$ cat src/rtl/jk_seq_ctrl.sv
// Stepped JK flip-flop bank controller: up/down/Gray/load commands over valid/ready.
// Optional stall input enabled by defining JK_SEQ_PAUSE_EN.
module jk_seq_ctrl #(
  parameter int WIDTH  = 3,
  parameter int STEP_W = 8
) (
  input  logic              clk,
  input  logic              rst,
  input  logic              cmd_valid,
  output logic              cmd_ready,
  input  logic [1:0]        cmd_mode,
  input  logic [STEP_W-1:0] cmd_steps,
  input  logic [WIDTH-1:0]  cmd_data,
`ifdef JK_SEQ_PAUSE_EN
  input  logic              pause,
`endif
  output logic [WIDTH-1:0]  j,
  output logic [WIDTH-1:0]  k,
  output logic [WIDTH-1:0]  q,
  output logic              busy,
  output logic              done
);

  typedef enum logic [1:0] {
    IDLE = 2'd0,
    RUN  = 2'd1,
    FIN  = 2'd2
  } state_t;

  localparam logic [1:0] M_UP   = 2'b00;
  localparam logic [1:0] M_DOWN = 2'b01;
  localparam logic [1:0] M_GRAY = 2'b10;
  localparam logic [1:0] M_LOAD = 2'b11;

  state_t            state, state_nx;
  logic [1:0]        mode;
  logic [WIDTH-1:0]  data;
  logic [STEP_W-1:0] remaining;
  logic [WIDTH-1:0]  nxt;
  logic              stall;
  logic              step;
  logic              accept;

  function automatic logic [WIDTH-1:0] gray2bin(input logic [WIDTH-1:0] g);
    logic [WIDTH-1:0] b;
    b[WIDTH-1] = g[WIDTH-1];
    for (int i = WIDTH - 2; i >= 0; i--) b[i] = b[i+1] ^ g[i];
    return b;
  endfunction

  function automatic logic [WIDTH-1:0] bin2gray(input logic [WIDTH-1:0] b);
    return b ^ (b >> 1);
  endfunction

`ifdef JK_SEQ_PAUSE_EN
  assign stall = pause;
`else
  assign stall = 1'b0;
`endif

  assign accept = (state == IDLE) && cmd_valid;
  assign step   = (state == RUN) && !stall;

  always_comb begin
    nxt = q;
    unique case (mode)
      M_UP:   nxt = q + WIDTH'(1);
      M_DOWN: nxt = q - WIDTH'(1);
      M_GRAY: nxt = bin2gray(gray2bin(q) + WIDTH'(1));
      M_LOAD: nxt = data;
      default: nxt = q;
    endcase
  end

  always_ff @(posedge clk) begin
    if (rst) begin
      state     <= IDLE;
      q         <= '0;
      mode      <= M_UP;
      data      <= '0;
      remaining <= '0;
    end else begin
      state <= state_nx;
      if (accept) begin
        mode      <= cmd_mode;
        data      <= cmd_data;
        remaining <= (cmd_mode == M_LOAD) ? STEP_W'(1) : cmd_steps;
      end else if (step) begin
        // JK characteristic equation; lands exactly on nxt
        q         <= (j & ~q) | (~k & q);
        remaining <= remaining - STEP_W'(1);
      end
    end
  end

  always_comb begin
    state_nx = state;
    unique case (state)
      IDLE: begin
        if (cmd_valid) begin
          if (cmd_mode != M_LOAD && cmd_steps == '0) state_nx = FIN;
          else                                       state_nx = RUN;
        end
      end
      RUN:  if (step && remaining == STEP_W'(1)) state_nx = FIN;
      FIN:  state_nx = IDLE;
      default: state_nx = IDLE;
    endcase
  end

  always_comb begin
    cmd_ready = 1'b0;
    busy      = 1'b0;
    done      = 1'b0;
    j         = '0;
    k         = '0;
    unique case (state)
      IDLE: cmd_ready = 1'b1;
      RUN: begin
        busy = 1'b1;
        if (!stall) begin
          j = ~q & nxt;
          k = q & ~nxt;
        end
      end
      FIN:  done = 1'b1;
      default: ;
    endcase
  end

endmodule
$ cat config.mk
export PLATFORM = asap7
export DESIGN_NAME = jk_seq_ctrl
export DESIGN_NICKNAME = d
export VERILOG_FILES = /design/src/rtl/jk_seq_ctrl.sv
export SDC_FILE = /design/constraint.sdc
export NUM_CORES = 1
export LEC_CHECK = 0
export BUFFER_PORTS_ARGS = -buffer_cell BUFx2_ASAP7_75t_R
export CORE_UTILIZATION = 60
export CORNER = BC
export CTS_CLUSTER_DIAMETER = 20
export DETAILED_ROUTE_END_ITERATION = 16
export GPL_ROUTABILITY_DRIVEN = 0
export HOLD_SLACK_MARGIN = 12.0
export PLACE_DENSITY = 0.86
export SYNTH_ARGS = -nofsm -noshare
export SYNTH_HDL_FRONTEND = slang
export SYNTH_SLANG_ARGS = --single-unit
$ cat constraint.sdc
# times in ps, capacitances in fF
create_clock -name clk -period 523 [get_ports clk]
set_clock_uncertainty 10 [all_clocks]
set_input_delay 26.15 -clock clk [delete_from_list [all_inputs] [get_ports clk]]
set_output_delay 26.15 -clock clk [all_outputs]
set_load 1 [all_outputs]
==> results.json, run 1 <==
{
  "cp_max_fo": 12,
  "drc_errors": 0,
  "num_vias": 1577,
  "ff2ff_setup_slack_ps": 331,
  "ys_seq_area_frac": 0.284,
  "cts_buffer_depth": 2,
  "ant_nets": 0,
  "syn_nets": 166,
  "numCtsBuffers": 3,
  "critPathKind": "reg2out",
  "routed_wl_um": 387,
  "grt_setup_unrepaired": "false",
  "fp.coreArea_um2": 29.7,
  "clk_latency_ps": 33,
  "hold_ws_ps": 12.2,
  "start_util": 0.621,
  "netlist_area_um2": 18.5,
  "vias_per_cell": 7.17,
  "grt_max_degree": 15,
  "netlist_top_cells_count": "18 x DFFHQNx1, 14 x INVx1, 11 x OA211x2",
  "drtPass1Iterations": 3,
  "numPortBuffers": 27,
  "wl_per_cell_um": 1.76,
  "ios": 28,
  "synth.top_cell.area_share": 0.284,
  "clk_pin_slew_ps": 23,
  "slew_headroom": 0.729,
  "setup_viol": 0,
  "clockRootBuffer": "BUFx2",
  "synth-main-ff-cell": "DFFHQNx1",
  "antenna_cells_inserted": 0,
  "power_mw": 0.170,
  "fillCellCount": 165,
  "drive_gt1_frac": 0.450,
  "worst_ep_required_time_ps": 487,
  "track_usage": 0.0832,
  "slew_viol_final": 0,
  "yosys_warnings": 1,
  "fin_cells": 220,
  "synth_top_area_cell": "DFFHQNx1",
  "yosysMostFrequentCell": "DFFHQNx1",
  "grt_overflow_total": 0,
  "post-route-min-period_ps": 257,
  "area_growth_pct": 16.2,
  "fp.dieW_um": 7.55,
  "dp_cells": 206,
  "post_cts_resized": 0,
  "powerDensity_nw_per_um2": 7910,
  "peakVddDrop_mv": 4.89,
  "synth_area_per_cell_um2": 0.123,
  "crit_path_end_kind": "primary output",
  "hold_viol": 0,
  "rows": 20,
  "die_h_um": 7.55,
  "post-route-period-util": 0.492,
  "syn_inst": 150,
  "ys_top_cells_by_area": "DFFHQNx1 28%, OA211x2 6.9%, AO32x1 5.7%",
  "drt-initial-drc-count": 80,
  "status": "completed",
  "setup_tns_ps": 0,
  "arrival_ps": 221,
  "async_flop_share": 0,
  "h-tree-depth": 1,
  "drv_cap": 0,
  "min_path_type": "in2reg",
  "crit_path_start_kind": "flip-flop",
  "hpwl_um": 294,
  "grt_pass1_wl_um": 635,
  "cts_tree": "done",
  "clkSinkCount": 18,
  "fmax_ghz": 3.89,
  "worstMarginPinSlew_ps": 86.7,
  "grt_pass1_vias": 1474,
  "nets": 198,
  "postLayoutCoreUtil": 0.722,
  "synth_cell_types": 35,
  "leakage_nw": 12.6,
  "fp.dieArea_um2": 57.0,
  "synth-seq-cells": 18
}
-- cells in the final DEF, fill, tap and decap left out, types with 2 or more instances in the layout --
cell / n
NAND3x1: 4
AO32x1: 9
BUFx2: 41
INVx1: 14
AO21x1: 10
OR3x1: 5
AND3x1: 7
AND2x2: 4
XNOR2x2: 2
INVx2: 6
AOI21x1: 5
OR4x1: 3
AO22x1: 2
OA21x2: 5
AO33x2: 2
AND4x1: 4
OA211x2: 11
NOR2x1: 2
DFFHQNx1: 18
OR2x2: 5
NAND2x1: 10
-- worst paths after layout --
path	cells past startpoint	startpoint	endpoint
setup / recovery	5	q[1]	j[1]
hold / removal	4	cmd_steps[0]	remaining[0]
setup reg to reg	4	q[1]	q[1]
hold reg to reg	2	remaining[4]	remaining[4]
-- routing by layer --
metal / share of wire / global-route usage / vias up / wire length (um)
M1: - / - / 608 / -
M2: 0.33 / 0.183 / 805 / 127
M3: 0.52 / 0.174 / 144 / 200
M4: 0.13 / 0.0295 / 20 / 49
M5: 0.023 / 0.0154 / 0 / 9
M6: 0 / 0 / 0 / 0
M7: 0 / 0 / - / 0
-- sequential cells by signal (all words and copies together), names as in the netlist --
name       cells
data           3
mode           2
q              3
state          2
remaining      8
-- power by group --
part           internal [mW]  leakage [nW]  switching, mW
Sequential            0.0625          2.91         0.0127
Clock                0.00787         0.130         0.0160
Combinational         0.0384          9.60         0.0324
Total                  0.109          12.6         0.0611
-- through the flow --
stage          cell area (um^2)  worst slack, ps
2_1_floorplan              18.5              341
3_3_place_gp               20.4              309
3_5_place_dp               20.4              306
4_1_cts                    21.3              267
5_1_grt                    21.5              261
6_report                   21.5              266
-- logic make-up after synthesis --
family,after synthesis,synth area share
simple gates,50,0.272
compound gates,49,0.311
buf+inv,31,0.115
xor+xnor,2,0.0174
flops,18,0.284
-- worst max-delay path: stages (launching register included) --
cell,delay [ps]
DFFHQNx1,75
XNOR2x2,31
AO211x2,20
AND4x1,27
AND3x1,19
BUFx2,14
-- what timing repair did --
| item | CTS | global route |
|---|---|---|
| endpoints found under the hold margin | 11 | 2 |
| setup buffers | 0 | 0 |
| hold buffers | 9 | 2 |
-- layout make-up --
type	count	area, um^2	share of cell area
multi-input cells	101	11.1	0.517
flip-flops and latches	18	5.25	0.245
repair buffers	38	2.77	0.129
well taps	40	1.17	0.0543
inverters	20	0.962	0.0448
clock buffers	3	0.219	0.0102
Note: power is estimated with default switching activity, not from simulation.
==> run 2: changes to the inputs <==
--- a/config.mk
+++ b/config.mk
@@ -6,13 +6,13 @@
 export NUM_CORES = 1
 export LEC_CHECK = 0
 export BUFFER_PORTS_ARGS = -buffer_cell BUFx2_ASAP7_75t_R
-export CORE_UTILIZATION = 60
+export CORE_UTILIZATION = 55
 export CORNER = BC
 export CTS_CLUSTER_DIAMETER = 20
 export DETAILED_ROUTE_END_ITERATION = 16
 export GPL_ROUTABILITY_DRIVEN = 0
 export HOLD_SLACK_MARGIN = 12.0
-export PLACE_DENSITY = 0.86
+export PLACE_DENSITY = 0.8
 export SYNTH_ARGS = -nofsm -noshare
 export SYNTH_HDL_FRONTEND = slang
 export SYNTH_SLANG_ARGS = --single-unit
==> constraint.sdc (replaced) <==
# times in ps, capacitances in fF
create_clock -name clk -period 260 [get_ports clk]
set_clock_uncertainty 10 [all_clocks]
set_input_delay 13 -clock clk [delete_from_list [all_inputs] [get_ports clk]]
set_output_delay 13 -clock clk [all_outputs]
set_load 1 [all_outputs]
==> run 2 against run 1 <==
  * First-iteration DRC count decreased by 33%
  * Worst setup slack got worse by 250 ps
  * Via count increased by 1.5%
  * Clock power increased by 97%
  * Critical path depth unchanged
  * Non-clock buffer count increased by 14
  * Sequential power increased by 100%
  * Core utilization decreased by 2.7 points
  * Critical endpoint unchanged
==> results.json, run 2 (same netlist as run 1, synthesis figures left out) <==
{
  "post-route-period-util": 0.930,
  "min_from": "cmd_steps[5]",
  "grt_pass1_vias": 1536,
  "numPortBuffers": 27,
  "slew_viol_final": 0,
  "fp.dieW_um": 7.80,
  "fin_cells": 236,
  "area_growth_pct": 22.0,
  "min_path_type": "in2reg",
  "track_usage": 0.0833,
  "holdPathStages": 5,
  "final_common_cell": "BUFx2",
  "crit_path_start_kind": "flip-flop",
  "start_util": 0.569,
  "setup_tns_ps": 0,
  "power_frac_clock": 0.136,
  "ff2ff_path_depth": 5,
  "post-route-min-period_ps": 242,
  "grt_setup_unrepaired": "false",
  "final_cell_mix": "55 x BUFx2, 18 x DFFHQNx1, 14 x INVx1",
  "seq_power_share": 0.438,
  "dp_cells": 208,
  "grt_max_degree": 15,
  "drt-initial-drc-count": 54,
  "cts_buffer_depth": 2,
  "grt_pass1_wl_um": 656,
  "fmax_ghz": 4.14,
  "setup_viol": 0,
  "cts_tree": "done",
  "hpwl_um": 294,
  "post_cts_resized": 0,
  "fp.coreArea_um2": 32.5,
  "clkSinkCount": 18,
  "drc_errors": 0,
  "leakage_nw": 13.3,
  "h-tree-depth": 1,
  "peakVddDrop_mv": 8.27,
  "p_comb_frac": 0.427,
  "drtPass1Iterations": 3,
  "crit_path_end_kind": "primary output",
  "startpoint": "q[1]",
  "nets": 212,
  "numCtsBuffers": 3,
  "placed_area_um2": 20.5,
  "die_h_um": 7.80,
  "fp.dieArea_um2": 60.8,
  "worst_ep_required_time_ps": 237,
  "rows": 21,
  "largest_reg_flops": 8,
  "wl_per_cell_um": 1.70,
  "routed_wl_um": 402,
  "hold_viol": 0,
  "swShare": 0.356,
  "drv_cap": 0,
  "antenna_cells_inserted": 0,
  "status": "completed",
  "clk_pin_slew_ps": 22,
  "drive_gt1_frac": 0.490,
  "p_sw_mw": 0.123,
  "largest_registers": "remaining (8), data (3), q (3)",
  "num_vias": 1600,
  "clockRootBuffer": "BUFx2",
  "cp_max_fo": 12,
  "vias_per_cell": 6.78,
  "intPower_mw": 0.223,
  "ios": 28,
  "rr_startpoint": "state[0]",
  "slew_headroom": 0.736,
  "ant_nets": 0,
  "arrival_ps": 219,
  "critPathKind": "reg2out",
  "powerDensity_nw_per_um2": 15400,
  "worstMarginPinSlew_ps": 84.6,
  "grt_overflow_total": 0,
  "clk_latency_ps": 32,
  "top_register": "remaining",
  "final_cell_area_um2": 22.5
}
run 2: critical path: stages, from the launching register on:
cell and delay [ps]:
DFFHQNx1 75, XNOR2x2 31, AO211x2 20, AND4x1 27, AND3x1 19, BUFx2 14
run 2: final timing paths:
kind / endpoint / slack, ps
min reg2reg: remaining[4] / 41
max: j[1] / 18
min: state[1] / 13
max reg2reg: remaining[5] / 57
run 2: area by class of cell:
cell class | instances | area [um^2]
inverters | 20 | 0.962
fillers | 175 | 9.91
multi-input cells | 101 | 11.1
well taps | 42 | 1.22
flip-flops and latches | 18 | 5.25
repair buffers | 52 | 3.79
clock buffers | 3 | 0.219
run 2: per-stage QoR:
stage	setup slack [ps]	hold WS, ps	power, mW	util
global placement	59.4	17.6	0.290	0.632
floorplan	87.1	14.1	0.277	-
finish	18.3	12.8	0.346	0.695
CTS	18.2	12.5	0.345	0.695
detailed placement	56.6	17.5	0.293	0.632
global route	13.0	13.6	0.356	0.695
run 2: power groups by stage:
stage,clock (mW),combinational [mW],sequential (mW)
2_1_floorplan,0,0.135,0.141
3_3_place_gp,0,0.135,0.155
3_5_place_dp,0,0.137,0.155
4_1_cts,0.0475,0.147,0.151
5_1_grt,0.0503,0.153,0.153
6_report,0.0470,0.148,0.152
run 2: repair_timing:
action                    CTS  global route
hold endpoints to repair   16             0
setup buffers               0             0
hold buffers               25             0
run 2: metal layers:
layer	track usage	wire length [um]	vias to the layer above
M5	0.0189	12	0
M7	0	0	-
M4	0.0287	37	12
M3	0.191	218	107
M2	0.163	133	845
M6	0	0	0
M1	-	-	636
